===== src/rtl/alu_arbiter_pkg.sv =====
// Shared encodings for the calculator ALU path: op codes, arbiter FSM states
// and the modular round-robin index helpers.
package alu_arbiter_pkg;

    typedef enum logic [1:0] {
        OP_ADD = 2'd0,
        OP_SUB = 2'd1,
        OP_MUL = 2'd2,
        OP_DIV = 2'd3
    } alu_op_t;

    typedef enum logic [1:0] {
        ST_IDLE  = 2'd0,
        ST_ISSUE = 2'd1,
        ST_WAIT  = 2'd2,
        ST_RESP  = 2'd3
    } arb_state_t;

    // (p + i) mod n for p < n and i <= n, without a divider.
    function automatic int rr_add(input int p, input int i, input int n);
        int s;
        s = p + i;
        return (s >= n) ? (s - n) : s;
    endfunction

    // Requester index following cur, wrapping n-1 -> 0.
    function automatic int rr_next(input int cur, input int n);
        return rr_add(cur, 1, n);
    endfunction

endpackage


===== src/rtl/alu_arbiter_if.sv =====
// Bundle of requester-side and ALU-side handshake signals around the arbiter.
// slave: the arbiter itself. master: whatever drives requests and models the ALU.
interface alu_arbiter_if #(
    parameter int DATA_WIDTH = 16,
    parameter int NUM_REQ    = 2
);
    // requester side
    logic [NUM_REQ*DATA_WIDTH-1:0] i_req_a;
    logic [NUM_REQ*DATA_WIDTH-1:0] i_req_b;
    logic [NUM_REQ*2-1:0]          i_req_op;
    logic [NUM_REQ-1:0]            i_req_signed;
    logic [NUM_REQ-1:0]            i_req_valid;
    logic [NUM_REQ-1:0]            o_req_ready;
    logic [DATA_WIDTH-1:0]         o_rsp_result;
    logic                          o_rsp_error;
    logic [NUM_REQ-1:0]            o_rsp_valid;
    logic [NUM_REQ-1:0]            i_rsp_ready;
    // ALU side
    logic [DATA_WIDTH-1:0]         o_alu_a;
    logic [DATA_WIDTH-1:0]         o_alu_b;
    logic [1:0]                    o_alu_op;
    logic                          o_alu_signed;
    logic                          o_alu_valid;
    logic                          i_alu_ready;
    logic [DATA_WIDTH-1:0]         i_alu_result;
    logic                          i_alu_error;
    logic                          i_alu_valid;
    logic                          o_alu_rsp_ready;
    // status
    logic                          o_busy;
    logic [$clog2(NUM_REQ)-1:0]    o_grant;

    modport slave (
        input  i_req_a, i_req_b, i_req_op, i_req_signed, i_req_valid, i_rsp_ready,
        input  i_alu_ready, i_alu_result, i_alu_error, i_alu_valid,
        output o_req_ready, o_rsp_result, o_rsp_error, o_rsp_valid,
        output o_alu_a, o_alu_b, o_alu_op, o_alu_signed, o_alu_valid, o_alu_rsp_ready,
        output o_busy, o_grant
    );

    modport master (
        output i_req_a, i_req_b, i_req_op, i_req_signed, i_req_valid, i_rsp_ready,
        output i_alu_ready, i_alu_result, i_alu_error, i_alu_valid,
        input  o_req_ready, o_rsp_result, o_rsp_error, o_rsp_valid,
        input  o_alu_a, o_alu_b, o_alu_op, o_alu_signed, o_alu_valid, o_alu_rsp_ready,
        input  o_busy, o_grant
    );

endinterface


===== src/rtl/alu_arbiter_rr_picker.sv =====
// Combinational round-robin picker: first asserted request scanning from ptr
// upward with wrap. Produces one-hot, index and an any-valid flag.
module rr_picker
    import alu_arbiter_pkg::*;
#(
    parameter int NUM_REQ = 2
) (
    input  logic [NUM_REQ-1:0]         req,
    input  logic [$clog2(NUM_REQ)-1:0] ptr,
    output logic [NUM_REQ-1:0]         grant_oh,
    output logic [$clog2(NUM_REQ)-1:0] grant_idx,
    output logic                       any
);
    localparam int IW = $clog2(NUM_REQ);

    // Walk the requesters in priority order starting at ptr; first hit wins.
    always_comb begin
        grant_oh  = '0;
        grant_idx = '0;
        any       = 1'b0;
        for (int i = 0; i < NUM_REQ; i++) begin
            if (!any && req[rr_add(int'(ptr), i, NUM_REQ)]) begin
                any = 1'b1;
                grant_oh[rr_add(int'(ptr), i, NUM_REQ)] = 1'b1;
                grant_idx = IW'(rr_add(int'(ptr), i, NUM_REQ));
            end
        end
    end

endmodule


===== src/rtl/alu_arbiter.sv =====
// Shares the single multi-cycle ALU between NUM_REQ requesters.
// Round-robin grant, one operation in flight, operands latched at grant,
// response routed back to the granted requester only. Optional watchdog
// turns a silent ALU into an error response.
module alu_arbiter
    import alu_arbiter_pkg::*;
#(
    parameter int DATA_WIDTH     = 16,
    parameter int NUM_REQ        = 2,
    parameter int TIMEOUT_CYCLES = 255
) (
    input  logic        clk,
    input  logic        rst,
    alu_arbiter_if.slave bus
);
    localparam int GW   = $clog2(NUM_REQ);
    localparam int WD_W = (TIMEOUT_CYCLES > 0) ? $clog2(TIMEOUT_CYCLES + 1) : 1;

    arb_state_t            state;
    logic [GW-1:0]         rr_ptr;
    logic [GW-1:0]         grant;
    logic [DATA_WIDTH-1:0] a_q;
    logic [DATA_WIDTH-1:0] b_q;
    alu_op_t               op_q;
    logic                  signed_q;
    logic [DATA_WIDTH-1:0] result_q;
    logic                  error_q;
    logic [WD_W-1:0]       wdog;
    logic [WD_W-1:0]       wdog_inc;
    logic                  wd_hit;

    logic [NUM_REQ-1:0]    pick_oh;
    logic [GW-1:0]         pick_idx;
    logic                  pick_any;
    logic                  rsp_ack;

    rr_picker #(.NUM_REQ(NUM_REQ)) u_picker (
        .req       (bus.i_req_valid),
        .ptr       (rr_ptr),
        .grant_oh  (pick_oh),
        .grant_idx (pick_idx),
        .any       (pick_any)
    );

    // Watchdog fires on the last allowed ISSUE/WAIT cycle. A handshake taken
    // on that same cycle pushes the count one past the limit, so compare with
    // >= to make sure the following WAIT still times out.
    if (TIMEOUT_CYCLES > 0) begin : g_wd
        assign wd_hit = (wdog >= WD_W'(TIMEOUT_CYCLES - 1));
    end else begin : g_no_wd
        assign wd_hit = 1'b0;
    end

    // saturating increment so the counter never wraps back below the limit
    assign wdog_inc = (wdog == WD_W'(TIMEOUT_CYCLES)) ? wdog : wdog + WD_W'(1);

    // only the requester that owns the op may close the response
    assign rsp_ack = bus.i_rsp_ready[grant];

    // Arbitration FSM: grant, issue to ALU, wait for result, hand back.
    always_ff @(posedge clk or posedge rst) begin
        if (rst) begin
            state    <= ST_IDLE;
            rr_ptr   <= '0;
            grant    <= '0;
            a_q      <= '0;
            b_q      <= '0;
            op_q     <= OP_ADD;
            signed_q <= 1'b0;
            result_q <= '0;
            error_q  <= 1'b0;
            wdog     <= '0;
        end else begin
            case (state)
                ST_IDLE: begin
                    if (pick_any) begin
                        a_q      <= bus.i_req_a[int'(pick_idx)*DATA_WIDTH +: DATA_WIDTH];
                        b_q      <= bus.i_req_b[int'(pick_idx)*DATA_WIDTH +: DATA_WIDTH];
                        op_q     <= alu_op_t'(bus.i_req_op[int'(pick_idx)*2 +: 2]);
                        signed_q <= bus.i_req_signed[pick_idx];
                        grant    <= pick_idx;
                        wdog     <= '0;
                        state    <= ST_ISSUE;
                    end
                end
                ST_ISSUE: begin
                    if (bus.i_alu_ready) begin
                        wdog  <= wdog_inc;
                        state <= ST_WAIT;
                    end else if (wd_hit) begin
                        // give up without a handshake; o_alu_valid drops with the state
                        result_q <= '0;
                        error_q  <= 1'b1;
                        state    <= ST_RESP;
                    end else begin
                        wdog <= wdog_inc;
                    end
                end
                ST_WAIT: begin
                    if (bus.i_alu_valid) begin
                        result_q <= bus.i_alu_result;
                        error_q  <= bus.i_alu_error;
                        state    <= ST_RESP;
                    end else if (wd_hit) begin
                        result_q <= '0;
                        error_q  <= 1'b1;
                        state    <= ST_RESP;
                    end else begin
                        wdog <= wdog_inc;
                    end
                end
                ST_RESP: begin
                    if (rsp_ack) begin
                        rr_ptr <= GW'(rr_next(int'(grant), NUM_REQ));
                        state  <= ST_IDLE;
                    end
                end
                default: state <= ST_IDLE;
            endcase
        end
    end

    // Accept is combinational in IDLE so the winner sees ready in the request cycle.
    assign bus.o_req_ready     = (state == ST_IDLE) ? pick_oh : '0;
    assign bus.o_rsp_valid     = (state == ST_RESP) ? (NUM_REQ'(1) << grant) : '0;
    assign bus.o_rsp_result    = result_q;
    assign bus.o_rsp_error     = error_q;

    assign bus.o_alu_a         = a_q;
    assign bus.o_alu_b         = b_q;
    assign bus.o_alu_op        = op_q;
    assign bus.o_alu_signed    = signed_q;
    assign bus.o_alu_valid     = (state == ST_ISSUE);
    // IDLE also accepts results so a late answer after a timeout is drained
    assign bus.o_alu_rsp_ready = (state == ST_WAIT) || (state == ST_IDLE);

    assign bus.o_busy          = (state != ST_IDLE);
    assign bus.o_grant         = grant;

endmodule


===== src/flat_wrapper.sv =====
// flat-port wrapper written by rule: the top's interface ports become plain ports
module alu_arbiter_flat import alu_arbiter_pkg::*;
#(
    parameter int DATA_WIDTH     = 16,
    parameter int NUM_REQ        = 2,
    parameter int TIMEOUT_CYCLES = 255
)
  (clk, rst, bus_i_req_a, bus_i_req_b, bus_i_req_op, bus_i_req_signed, bus_i_req_valid, bus_i_rsp_ready, bus_i_alu_ready, bus_i_alu_result, bus_i_alu_error, bus_i_alu_valid, bus_o_req_ready, bus_o_rsp_result, bus_o_rsp_error, bus_o_rsp_valid, bus_o_alu_a, bus_o_alu_b, bus_o_alu_op, bus_o_alu_signed, bus_o_alu_valid, bus_o_alu_rsp_ready, bus_o_busy, bus_o_grant);
  alu_arbiter_if #(.DATA_WIDTH(DATA_WIDTH), .NUM_REQ(NUM_REQ)) bus_i ();
  input  logic clk;
  input  logic rst;
  input wire logic [$bits(bus_i.i_req_a)-1:0] bus_i_req_a;
  input wire logic [$bits(bus_i.i_req_b)-1:0] bus_i_req_b;
  input wire logic [$bits(bus_i.i_req_op)-1:0] bus_i_req_op;
  input wire logic [$bits(bus_i.i_req_signed)-1:0] bus_i_req_signed;
  input wire logic [$bits(bus_i.i_req_valid)-1:0] bus_i_req_valid;
  input wire logic [$bits(bus_i.i_rsp_ready)-1:0] bus_i_rsp_ready;
  input wire logic [$bits(bus_i.i_alu_ready)-1:0] bus_i_alu_ready;
  input wire logic [$bits(bus_i.i_alu_result)-1:0] bus_i_alu_result;
  input wire logic [$bits(bus_i.i_alu_error)-1:0] bus_i_alu_error;
  input wire logic [$bits(bus_i.i_alu_valid)-1:0] bus_i_alu_valid;
  output wire logic [$bits(bus_i.o_req_ready)-1:0] bus_o_req_ready;
  output wire logic [$bits(bus_i.o_rsp_result)-1:0] bus_o_rsp_result;
  output wire logic [$bits(bus_i.o_rsp_error)-1:0] bus_o_rsp_error;
  output wire logic [$bits(bus_i.o_rsp_valid)-1:0] bus_o_rsp_valid;
  output wire logic [$bits(bus_i.o_alu_a)-1:0] bus_o_alu_a;
  output wire logic [$bits(bus_i.o_alu_b)-1:0] bus_o_alu_b;
  output wire logic [$bits(bus_i.o_alu_op)-1:0] bus_o_alu_op;
  output wire logic [$bits(bus_i.o_alu_signed)-1:0] bus_o_alu_signed;
  output wire logic [$bits(bus_i.o_alu_valid)-1:0] bus_o_alu_valid;
  output wire logic [$bits(bus_i.o_alu_rsp_ready)-1:0] bus_o_alu_rsp_ready;
  output wire logic [$bits(bus_i.o_busy)-1:0] bus_o_busy;
  output wire logic [$bits(bus_i.o_grant)-1:0] bus_o_grant;
  assign bus_i.i_req_a = bus_i_req_a;
  assign bus_i.i_req_b = bus_i_req_b;
  assign bus_i.i_req_op = bus_i_req_op;
  assign bus_i.i_req_signed = bus_i_req_signed;
  assign bus_i.i_req_valid = bus_i_req_valid;
  assign bus_i.i_rsp_ready = bus_i_rsp_ready;
  assign bus_i.i_alu_ready = bus_i_alu_ready;
  assign bus_i.i_alu_result = bus_i_alu_result;
  assign bus_i.i_alu_error = bus_i_alu_error;
  assign bus_i.i_alu_valid = bus_i_alu_valid;
  assign bus_o_req_ready = bus_i.o_req_ready;
  assign bus_o_rsp_result = bus_i.o_rsp_result;
  assign bus_o_rsp_error = bus_i.o_rsp_error;
  assign bus_o_rsp_valid = bus_i.o_rsp_valid;
  assign bus_o_alu_a = bus_i.o_alu_a;
  assign bus_o_alu_b = bus_i.o_alu_b;
  assign bus_o_alu_op = bus_i.o_alu_op;
  assign bus_o_alu_signed = bus_i.o_alu_signed;
  assign bus_o_alu_valid = bus_i.o_alu_valid;
  assign bus_o_alu_rsp_ready = bus_i.o_alu_rsp_ready;
  assign bus_o_busy = bus_i.o_busy;
  assign bus_o_grant = bus_i.o_grant;
  alu_arbiter #(.DATA_WIDTH(DATA_WIDTH), .NUM_REQ(NUM_REQ), .TIMEOUT_CYCLES(TIMEOUT_CYCLES)) u_core (.clk(clk), .rst(rst), .bus(bus_i));
endmodule

===== config.mk =====
export PLATFORM = asap7
export DESIGN_NAME = alu_arbiter_flat
export DESIGN_NICKNAME = d
export VERILOG_FILES = /design/src/rtl/alu_arbiter_pkg.sv /design/src/rtl/alu_arbiter_if.sv /design/src/rtl/alu_arbiter_rr_picker.sv /design/src/rtl/alu_arbiter.sv /design/src/flat_wrapper.sv
export SDC_FILE = /design/constraint.sdc
export NUM_CORES = 1
export LEC_CHECK = 0
export BUFFER_PORTS_ARGS = -buffer_cell BUFx3_ASAP7_75t_R
export CORE_UTILIZATION = 54
export CORNER = TC
export DETAILED_ROUTE_END_ITERATION = 12
export HOLD_SLACK_MARGIN = 5.0
export PLACE_DENSITY = 0.87
export RECOVER_POWER = 50
export SYNTH_ARGS = -nofsm -noshare
export SYNTH_HDL_FRONTEND = slang
export SYNTH_SLANG_ARGS = --single-unit

===== constraint.sdc =====
# times in ps, capacitances in fF
create_clock -name clk -period 390 [get_ports clk]
set_input_delay 19.5 -clock clk [delete_from_list [all_inputs] [get_ports clk]]
set_output_delay 19.5 -clock clk [all_outputs]
set_load 3 [all_outputs]

==> results of run 1 <==
## synthesized netlist by cell type (4+ instances only)
master and instances:
AND2x2 4, AO21x1 8, AO32x1 16, AOI21x1 38, BUFx2 19, DFFASRHQNx1 64, INVx1 98, NAND2x1 40
NOR2x1 4, OA211x2 38, OA21x2 4, OAI21x1 7, OR3x1 10
## worst max-delay path, delay by kind of cell, from the launching register on
family / cells / cell delay, ps
and+or+nand+nor: 3 / 151
DFF: 1 / 94
buffers and inverters: 1 / 31
## final cells by class
| class | instances | area, um2 |
|---|---|---|
| clock inverters | 1 | 0.0875 |
| clock buffers | 14 | 1.49 |
| multi-input cells | 186 | 20.0 |
| fillers | 274 | 10.6 |
| repair buffers | 320 | 25.3 |
| inverters | 98 | 4.29 |
| flip-flops and latches | 64 | 24.3 |
| well taps | 70 | 2.04 |
| tie cells | 64 | 2.80 |
## what timing repair did
action	4_1_cts	5_1_grt
hold buffers	133	29
hold endpoints to repair	96	29
resized for setup	0	1
endpoints found under the setup margin	0	1
## flip-flops by register name, indices dropped and copies added (netlist names)
name,cells
u_core.bus.o_alu_op,2
u_core.bus.o_alu_signed,1
u_core.wdog,8
u_core.bus.o_rsp_error,1
u_core.bus.o_alu_b,16
u_core.bus.o_grant,1
u_core.rr_ptr,1
u_core.bus.o_rsp_result,16
u_core.state,2
u_core.bus.o_alu_a,16
## metal layers
layer  vias to the layer above  track usage
M1                        1884            -
M2                        2704        0.251
M3                         641        0.291
M4                          99       0.0739
M5                           0       0.0517
M6                           0            0
M7                           -            0
## power groups by stage
stage	clock network, W	registers (W)	logic, W
final	0.000137	0.000394	0.000663
after global routing	0.000142	0.000398	0.000684
after CTS	0.000132	0.000388	0.000644
after detailed placement	0	0.000393	0.000559
after global placement	0	0.000392	0.000550
after floorplan	0	0.000380	0.000394
## cell families after synthesis
logic type	share of synthesized area
buffers and inverters	0.124
AOI/OAI and AO/OA	0.260
and+or+nand+nor	0.135
DFF	0.480
other	0.000866
## per-stage QoR
stage,std cells,utilization,total power (W),setup WS [ps]
after global routing,817,0.883,0.00122,14.1
after floorplan,436,-,0.000773,121
after detailed placement,640,0.741,0.000952,62.8
final,817,0.883,0.00119,24.1
after CTS,788,0.865,0.00116,22.2
after global placement,640,0.741,0.000942,68.4
## worst max-delay path by stage
stage	slack, ps	endpoint	from	cells past startpoint
finish	24	bus_o_req_ready[1]	u_core.state[1]$_DFFE_PP0P_	4
global route	14	bus_o_req_ready[1]	u_core.state[1]$_DFFE_PP0P_	4
CTS	22	bus_o_req_ready[0]	u_core.state[1]$_DFFE_PP0P_	4
detailed placement	63	u_core.bus.o_alu_b[7]$_DFFE_PP0P_	u_core.state[1]$_DFFE_PP0P_	4
global placement	68	u_core.bus.o_alu_a[2]$_DFFE_PP0P_	u_core.state[1]$_DFFE_PP0P_	4
floorplan	121	u_core.bus.o_alu_a[0]$_DFFE_PP0P_	u_core.state[0]$_DFFE_PP0P_	6
==> impl_metrics.env, run 1 <==
export IMPL_place_hpwl_um=897
export IMPL_grt_pass1_vias=4890
export IMPL_coreArea_um2=90.8
export IMPL_layout_worst_path_cycle_share=0.938
export IMPL_power_switching_w=0.000495
export IMPL_worstReg2RegStart="u_core.state[1]$_DFFE_PP0P_"
export IMPL_place_gp_congestion=0.566
export IMPL_synthArstFlopShare=1.00
export IMPL_max_cap_violations=0
export IMPL_synth_cell_area_um2=50.5
export IMPL_hp_class="in2reg"
export IMPL_grt_max_degree=73
export IMPL_timing_rr_end="u_core.bus.o_alu_op[1]$_DFFE_PP0P_"
export IMPL_reg2regPathDepth=6
export IMPL_ys_flop_type="DFFASRHQNx1"
export IMPL_cp_slowest_cell="DFFASRHQNx1"
export IMPL_start_kind="flop"
export IMPL_violations="slew limit"
export IMPL_combPwrFrac=0.555
export IMPL_wl_per_cell_um=2.08
export IMPL_synth_distinct_cells=28
export IMPL_criticalPathCategory="reg2out"
export IMPL_clock_fmax_ghz=2.73
export IMPL_cts_tree="done"
export IMPL_mostFrequentLayoutCell="BUFx2"
export IMPL_wl_m2_um=452
export IMPL_skew_ps=5.96
export IMPL_critPathMaxStageDelay_ps=94
export IMPL_start_util=0.556
export IMPL_drive_gt1_frac=0.526
export IMPL_p_seq_frac=0.330
export IMPL_first_pass_iters=4
export IMPL_finalSetupViolCount=0
export IMPL_intPower_w=0.000698
export IMPL_synth_cells=373
export IMPL_drt_initial_drc_count=131
export IMPL_tns_ps=0
export IMPL_required_ps=371
export IMPL_slew_headroom=-0.116
export IMPL_dieWidth_um=11.7
export IMPL_insertion_delay_ps=64
export IMPL_nets=838
export IMPL_port_buffer_count=154
export IMPL_cp_cell_sequence="NAND2x2 > OR2x2 > NOR2x1 > BUFx3"
export IMPL_ff2ff_setup_slack_ps=56
export IMPL_root_buffer="BUFx2"
export IMPL_cts_buffer_depth=2
export IMPL_grt_usage=0.136
export IMPL_top_layer="M5"
export IMPL_yosys_register_bits=64
export IMPL_ys_warn_count=1
export IMPL_chipHeight_um=11.7
export IMPL_crit_fanout=25
export IMPL_whs_ps=5.88
export IMPL_worst_ir_drop_vdd_v=0.00465
export IMPL_via_per_inst=6.52
export IMPL_synthToLayoutAreaGrowth_pct=58.9
export IMPL_postPlaceCellArea_um2=67.3
export IMPL_syn_area_per_cell_um2=0.135
export IMPL_whs_path_depth=5
export IMPL_antenna_cells=0
export IMPL_yosysTopAreaCellShare=0.480
export IMPL_clk_pin_slew_worst_paths_ps=36
export IMPL_grt_overflow=0
export IMPL_drc=0
export IMPL_fin_area_um2=80.2
export IMPL_yosys_top_cells_area="DFFASRHQNx1, AOI21x1, OA211x2"
export IMPL_routed_wirelength_um=1700
export IMPL_slew_viol_final=43
export IMPL_ys_seq_area_frac=0.480
export IMPL_wl_m4_um=273
export IMPL_h_tree_depth=3
export IMPL_worst_pin_slew_ps=357
export IMPL_hold_start="bus_i_req_b[7]"
export IMPL_finalHoldViolCount=0
export IMPL_postCtsSetupBuffers=0
export IMPL_drtAntennaViolNets=0
export IMPL_cts_made_buffers=9
export IMPL_ios=155
export IMPL_vias=5328
export IMPL_sw_frac_of_total=0.415
export IMPL_min_period_ps=366
export IMPL_wl_m3_um=885
export IMPL_rows=35
export IMPL_outcome="complete, but fails checks"
export IMPL_yosysTopAreaCell="DFFASRHQNx1"
export IMPL_crit_arrival_ps=346
export IMPL_p_per_area_nw_per_um2=14900
export IMPL_cts_sinks=64
export IMPL_clock_power_share=0.114
export IMPL_rsz0062_at_grt="no"
export IMPL_crit_path_end_kind="primary output"
export IMPL_dieArea_um2=136
export IMPL_final_cell_mix="BUFx2, BUFx3, INVx1"
export IMPL_grt_pass1_wl_um=2360
export IMPL_min_to="u_core.bus.o_alu_b[7]$_DFFE_PP0P_"
export IMPL_leakagePower_nw=61.2
Note: power is estimated with default switching activity, not from simulation.
==> run 2: changes to the inputs <==
--- a/config.mk
+++ b/config.mk
@@ -7,10 +7,10 @@
 export LEC_CHECK = 0
 export BUFFER_PORTS_ARGS = -buffer_cell BUFx3_ASAP7_75t_R
-export CORE_UTILIZATION = 54
+export CORE_UTILIZATION = 30
 export CORNER = TC
 export DETAILED_ROUTE_END_ITERATION = 12
 export HOLD_SLACK_MARGIN = 5.0
-export PLACE_DENSITY = 0.87
 export RECOVER_POWER = 50
+export SKIP_LAST_GASP = 1
 export SYNTH_ARGS = -nofsm -noshare
 export SYNTH_HDL_FRONTEND = slang
==> constraint.sdc (replaced) <==
# times in ps, capacitances in fF
create_clock -name clk -period 390 [get_ports clk]
set_input_delay 19.5 -clock clk [delete_from_list [all_inputs] [get_ports clk]]
set_output_delay 19.5 -clock clk [all_outputs]
set_load 1 [all_outputs]
==> run 2 against run 1 <==
Net effect: the flow still finishes with violations (slew limit); critical endpoint unchanged; clock skew decreased by 2.6 ps; maximum frequency increased by 4.8%; die area increased by 65%; cell count decreased by 0.61%; global-route usage decreased by 6.7 points; flip-flop and latch count unchanged; largest power group unchanged; largest cell class is now flip-flops and latches; critical path type unchanged; register-to-register slack improved by 19 ps; non-clock buffer count decreased by 30.
==> impl_metrics.env, run 2 (synthesis gave the netlist of run 1 again) <==
export IMPL_worst_ir_drop_vdd_v=0.00318
export IMPL_cp_slowest_cell="DFFASRHQNx1"
export IMPL_tns_ps=0
export IMPL_wl_per_cell_um=1.51
export IMPL_critPathMaxStageDelay_ps=98
export IMPL_min_period_ps=349
export IMPL_postCtsSetupBuffers=0
export IMPL_intPower_w=0.000673
export IMPL_vias=4508
export IMPL_grt_usage=0.0698
export IMPL_fin_util=0.481
export IMPL_grt_pass1_wl_um=2060
export IMPL_finalSetupViolCount=0
export IMPL_worst_pin_slew_ps=383
export IMPL_cts_buffer_depth=2
export IMPL_clock_power_share=0.125
export IMPL_cpLargestDelayFamily="simple AND/OR/NAND/NOR gates"
export IMPL_port_buffer_count=154
export IMPL_outcome="complete, but fails checks"
export IMPL_cts_sinks=64
export IMPL_ios=155
export IMPL_drt_initial_drc_count=117
export IMPL_p_seq_frac=0.370
export IMPL_required_ps=371
export IMPL_first_pass_iters=4
export IMPL_insertion_delay_ps=62
export IMPL_violations="slew limit"
export IMPL_leakagePower_nw=59.2
export IMPL_combPwrFrac=0.505
export IMPL_root_buffer="BUFx4"
export IMPL_crit_path_end_kind="primary output"
export IMPL_whs_path_depth=5
export IMPL_place_hpwl_um=920
export IMPL_antenna_cells=0
export IMPL_fin_area_um2=78.7
export IMPL_drtAntennaViolNets=0
export IMPL_setup_ws_ps=40.8
export IMPL_ff2ff_setup_slack_ps=76
export IMPL_place_gp_congestion=0.556
export IMPL_dieArea_um2=224
export IMPL_h_tree_depth=3
export IMPL_routed_wirelength_um=1220
export IMPL_start_kind="flop"
export IMPL_slew_headroom=-0.198
export IMPL_crit_fanout=22
export IMPL_drive_gt1_frac=0.506
export IMPL_rows=47
export IMPL_post_place_ws_ps=92.7
export IMPL_finalHoldViolCount=0
export IMPL_power_switching_w=0.000384
export IMPL_skew_ps=3.40
export IMPL_sw_frac_of_total=0.363
export IMPL_max_cap_violations=0
export IMPL_final_cell_mix="BUFx2, BUFx3, INVx1"
export IMPL_whs_ps=9.93
export IMPL_layout_worst_path_cycle_share=0.895
export IMPL_hp_class="in2reg"
export IMPL_cts_made_buffers=9
export IMPL_dieWidth_um=15.0
export IMPL_mostFrequentLayoutCell="BUFx2"
export IMPL_chipHeight_um=15.0
export IMPL_reg2regPathDepth=6
export IMPL_coreArea_um2=164
export IMPL_drc=0
export IMPL_grt_overflow=0
export IMPL_rsz0062_at_grt="no"
export IMPL_nets=808
export IMPL_start_util=0.308
export IMPL_criticalPathCategory="reg2out"
export IMPL_slew_viol_final=47
export IMPL_p_per_area_nw_per_um2=13400
export IMPL_synthToLayoutAreaGrowth_pct=55.9
export IMPL_grt_pass1_vias=4593
export IMPL_crit_arrival_ps=330
export IMPL_fillCellCount=874
export IMPL_cts_tree="done"
export IMPL_clk_pin_slew_worst_paths_ps=22
export IMPL_postPlaceCellArea_um2=68.1
export IMPL_clock_fmax_ghz=2.86
export IMPL_crit_cells=4
export IMPL_cp_cell_sequence="NAND2x2 > OR2x2 > NOR2x1 > BUFx3"
export IMPL_grt_max_degree=47
export IMPL_via_per_inst=5.55
export IMPL_crit_buf_inv=1
run 2: changes by cell type in the layout (fill, tap and decap cells not counted), moves of 2 or more:
| cell | before | now |
|---|---|---|
| INVx3 | 0 | 2 |
| BUFx3 | 124 | 126 |
| BUFx2 | 204 | 164 |
| BUFx4 | 0 | 9 |
| BUFx8 | 2 | 0 |
run 2: path summary, 6_finish.rpt:
kind	from	to
max in group asynchronous	rst	u_core.bus.o_rsp_result[3]$_DFFE_PP0P_
max reg2reg	u_core.state[0]$_DFFE_PP0P_	u_core.bus.o_alu_a[0]$_DFFE_PP0P_
min	bus_i_req_b[7]	u_core.bus.o_alu_b[7]$_DFFE_PP0P_
max	u_core.state[0]$_DFFE_PP0P_	bus_o_req_ready[1]
min reg2reg	u_core.bus.o_alu_a[12]$_DFFE_PP0P_	u_core.bus.o_alu_a[12]$_DFFE_PP0P_
min in group asynchronous	rst	u_core.bus.o_alu_a[1]$_DFFE_PP0P_
run 2: final cells by class:
class,instances,area (um2),area share
Tap cell,94,2.74,0.0348
Sequential cell,64,24.3,0.308
Clock inverter,4,0.335,0.00426
Inverter,98,4.29,0.0544
Tie cell,64,2.80,0.0355
Multi-Input combinational cell,186,19.9,0.253
Clock buffer,12,1.27,0.0161
Timing Repair Buffer,290,23.1,0.294
run 2: power by group through the flow:
| stage | logic, W | clock network [W] | registers, W |
|---|---|---|---|
| after floorplan | 0.000326 | 0 | 0.000379 |
| after detailed placement | 0.000486 | 0 | 0.000397 |
| after CTS | 0.000555 | 0.000136 | 0.000392 |
| after global placement | 0.000481 | 0 | 0.000397 |
| final | 0.000534 | 0.000132 | 0.000391 |
| after global routing | 0.000566 | 0.000142 | 0.000399 |
run 2: worst register-to-register path, delay by kind of cell, from the launching register on:
kind | cells | stage delay, ps
compound gates | 2 | 88
simple gates | 2 | 53
flops | 1 | 98
buf+inv | 2 | 56
run 2: what timing repair did:
item / CTS / global route
hold endpoints to repair: 99 / 2
hold buffers: 128 / 2
setup endpoints to repair: 0 / 0
resized for setup: 0 / 0
run 2: layer usage:
layer,GRT usage,routed length [um],vias up
M1,-,-,1825
M2,0.142,455,2354
M3,0.134,570,250
M4,0.0376,133,79
M5,0.0305,65,0
M6,0,0,0
M7,0,0,-
run 2: per-stage QoR:
stage / cells / total power (W)
after floorplan: 436 / 0.000705
after global placement: 666 / 0.000878
after detailed placement: 666 / 0.000883
after CTS: 810 / 0.00108
after global routing: 812 / 0.00111
final: 812 / 0.00106
==> run 3: changes to the inputs <==
- CTS_CLUSTER_SIZE: default -> 12
- clock period: 390 -> 420 ps (I/O delays scaled with it)
==> run 3 against run 2 <==
Net effect: cell area down 0.30%; core utilization down 0.14 points; global-route usage up 0.12 points; the run still ends with slew limit unresolved; non-clock buffer count down 3; clock power down 5%.
==> impl_metrics.env, run 3 (synthesis gave the netlist of run 1 again) <==
export IMPL_reg2regPathDepth=5
export IMPL_crit_fanout=37
export IMPL_fin_util=0.479
export IMPL_grt_max_degree=42
export IMPL_wl_per_cell_um=1.55
export IMPL_intPower_w=0.000620
export IMPL_vias=4582
export IMPL_p_per_area_nw_per_um2=12500
export IMPL_cp_cell_sequence="NAND2x2 > NOR2x1 > AND2x2 > BUFx3"
export IMPL_criticalPathCategory="reg2out"
export IMPL_crit_cells=4
export IMPL_grt_overflow=0
export IMPL_chipHeight_um=15.0
export IMPL_dieWidth_um=15.0
export IMPL_fillCellCount=871
export IMPL_start_kind="flop"
export IMPL_ff2ff_setup_slack_ps=54
export IMPL_violations="slew limit"
export IMPL_critPathMaxStageDelay_ps=100
export IMPL_slew_viol_final=42
export IMPL_ios=155
export IMPL_max_cap_violations=0
export IMPL_slew_headroom=-0.0856
export IMPL_root_buffer="BUFx4"
export IMPL_sw_frac_of_total=0.370
export IMPL_skew_ps=3.53
export IMPL_routed_wirelength_um=1260
export IMPL_start_util=0.308
export IMPL_crit_arrival_ps=363
export IMPL_p_seq_frac=0.370
export IMPL_finalHoldViolCount=0
export IMPL_outcome="complete, but fails checks"
export IMPL_cts_made_buffers=9
export IMPL_multi_input_area_um2=19.9
export IMPL_grt_pass1_wl_um=2090
export IMPL_layout_worst_path_cycle_share=0.915
export IMPL_antenna_cells=0
export IMPL_drtAntennaViolNets=0
export IMPL_insertion_delay_ps=63
export IMPL_total_power_w=0.000984
export IMPL_cp_slowest_cell="DFFASRHQNx1"
export IMPL_first_pass_iters=4
export IMPL_worst_ir_drop_vdd_v=0.00246
export IMPL_postCtsSetupBuffers=0
export IMPL_regArea_um2=24.3
export IMPL_clk_pin_slew_worst_paths_ps=23
export IMPL_finalSetupViolCount=0
export IMPL_power_switching_w=0.000364
export IMPL_coreArea_um2=164
export IMPL_final_cell_mix="BUFx2, BUFx3, INVx1"
export IMPL_min_period_ps=384
export IMPL_combPwrFrac=0.502
export IMPL_mostFrequentLayoutCell="BUFx2"
export IMPL_grt_usage=0.0710
export IMPL_place_gp_congestion=0.563
export IMPL_crit_path_end_kind="primary output"
export IMPL_grt_pass1_vias=4550
export IMPL_drt_initial_drc_count=103
export IMPL_worst_pin_slew_ps=347
export IMPL_clock_power_share=0.128
export IMPL_cts_tree="done"
export IMPL_clock_fmax_ghz=2.60
export IMPL_h_tree_depth=3
export IMPL_port_buffer_count=154
export IMPL_rows=47
export IMPL_rsz0062_at_grt="no"
export IMPL_hp_class="in2reg"
export IMPL_drc=0
export IMPL_cts_repair_resized=0
export IMPL_leakagePower_nw=58.9
export IMPL_place_hpwl_um=908
export IMPL_postCtsHoldBufs=129
export IMPL_required_ps=399
export IMPL_nets=805
export IMPL_crit_buf_inv=1
export IMPL_via_per_inst=5.66
export IMPL_drive_gt1_frac=0.503
export IMPL_synthToLayoutAreaGrowth_pct=55.5
export IMPL_cts_sinks=64
export IMPL_tns_ps=0
export IMPL_dieArea_um2=224
export IMPL_cts_buffer_depth=2
export IMPL_cpLargestDelayFamily="simple AND/OR/NAND/NOR gates"
export IMPL_whs_path_depth=5
run 3: changes by cell type in the layout (fill, tap and decap cells not counted), sizes merged:
| cell | delta |
|---|---|
| BUF | -5 |
| INV | +2 |
run 3: tightest hold or removal path: cells and delay by family:
family / cells / cell delay [ps]
AOI/OAI and AO/OA: 2 / 29
buffers and inverters: 2 / 31
and+or+nand+nor: 1 / 9
run 3: path summary, 6_finish.rpt:
check	start	to
hold / removal	bus_i_req_b[0]	u_core.bus.o_alu_b[0]$_DFFE_PP0P_
hold reg to reg	u_core.bus.o_alu_a[13]$_DFFE_PP0P_	u_core.bus.o_alu_a[13]$_DFFE_PP0P_
setup / recovery	u_core.state[0]$_DFFE_PP0P_	bus_o_req_ready[0]
min in group asynchronous	rst	u_core.bus.o_rsp_result[9]$_DFFE_PP0P_
setup reg to reg	u_core.state[0]$_DFFE_PP0P_	u_core.bus.o_alu_b[13]$_DFFE_PP0P_
max in group asynchronous	rst	u_core.bus.o_alu_a[7]$_DFFE_PP0P_
run 3: final cells by class:
cell class,count,area share
Timing Repair Buffer,287,0.291
Tie cell,64,0.0357
Multi-Input combinational cell,186,0.254
Clock inverter,6,0.00669
Sequential cell,64,0.309
Tap cell,94,0.0349
Clock buffer,10,0.0139
Inverter,98,0.0546
run 3: power by group through the flow:
stage          sequential, W  combinational [W]  clock [W]
4_1_cts             0.000364           0.000514   0.000129
5_1_grt             0.000370           0.000523   0.000135
6_report            0.000364           0.000495   0.000126
2_1_floorplan       0.000352           0.000303          0
3_3_place_gp        0.000369           0.000445          0
3_5_place_dp        0.000369           0.000449          0
run 3: stage by stage:
step | setup slack (ps) | cells | hold slack [ps] | cell area (um2)
5_1_grt | 14.0 | 809 | 5.01 | 78.5
3_3_place_gp | 73.6 | 664 | 42.9 | 68.0
2_1_floorplan | 165 | 436 | 25.4 | 53.3
4_1_cts | 30.7 | 809 | 7.84 | 79.0
6_report | 35.6 | 809 | 10.2 | 78.5
3_5_place_dp | 67.7 | 664 | 42.7 | 68.0
run 3: routing by layer:
layer,wire length [um],up-vias,global-route usage
M1,-,1819,-
M2,479,2404,0.150
M3,574,283,0.132
M4,135,76,0.0383
M5,68,0,0.0300
M6,0,0,0
M7,0,-,0
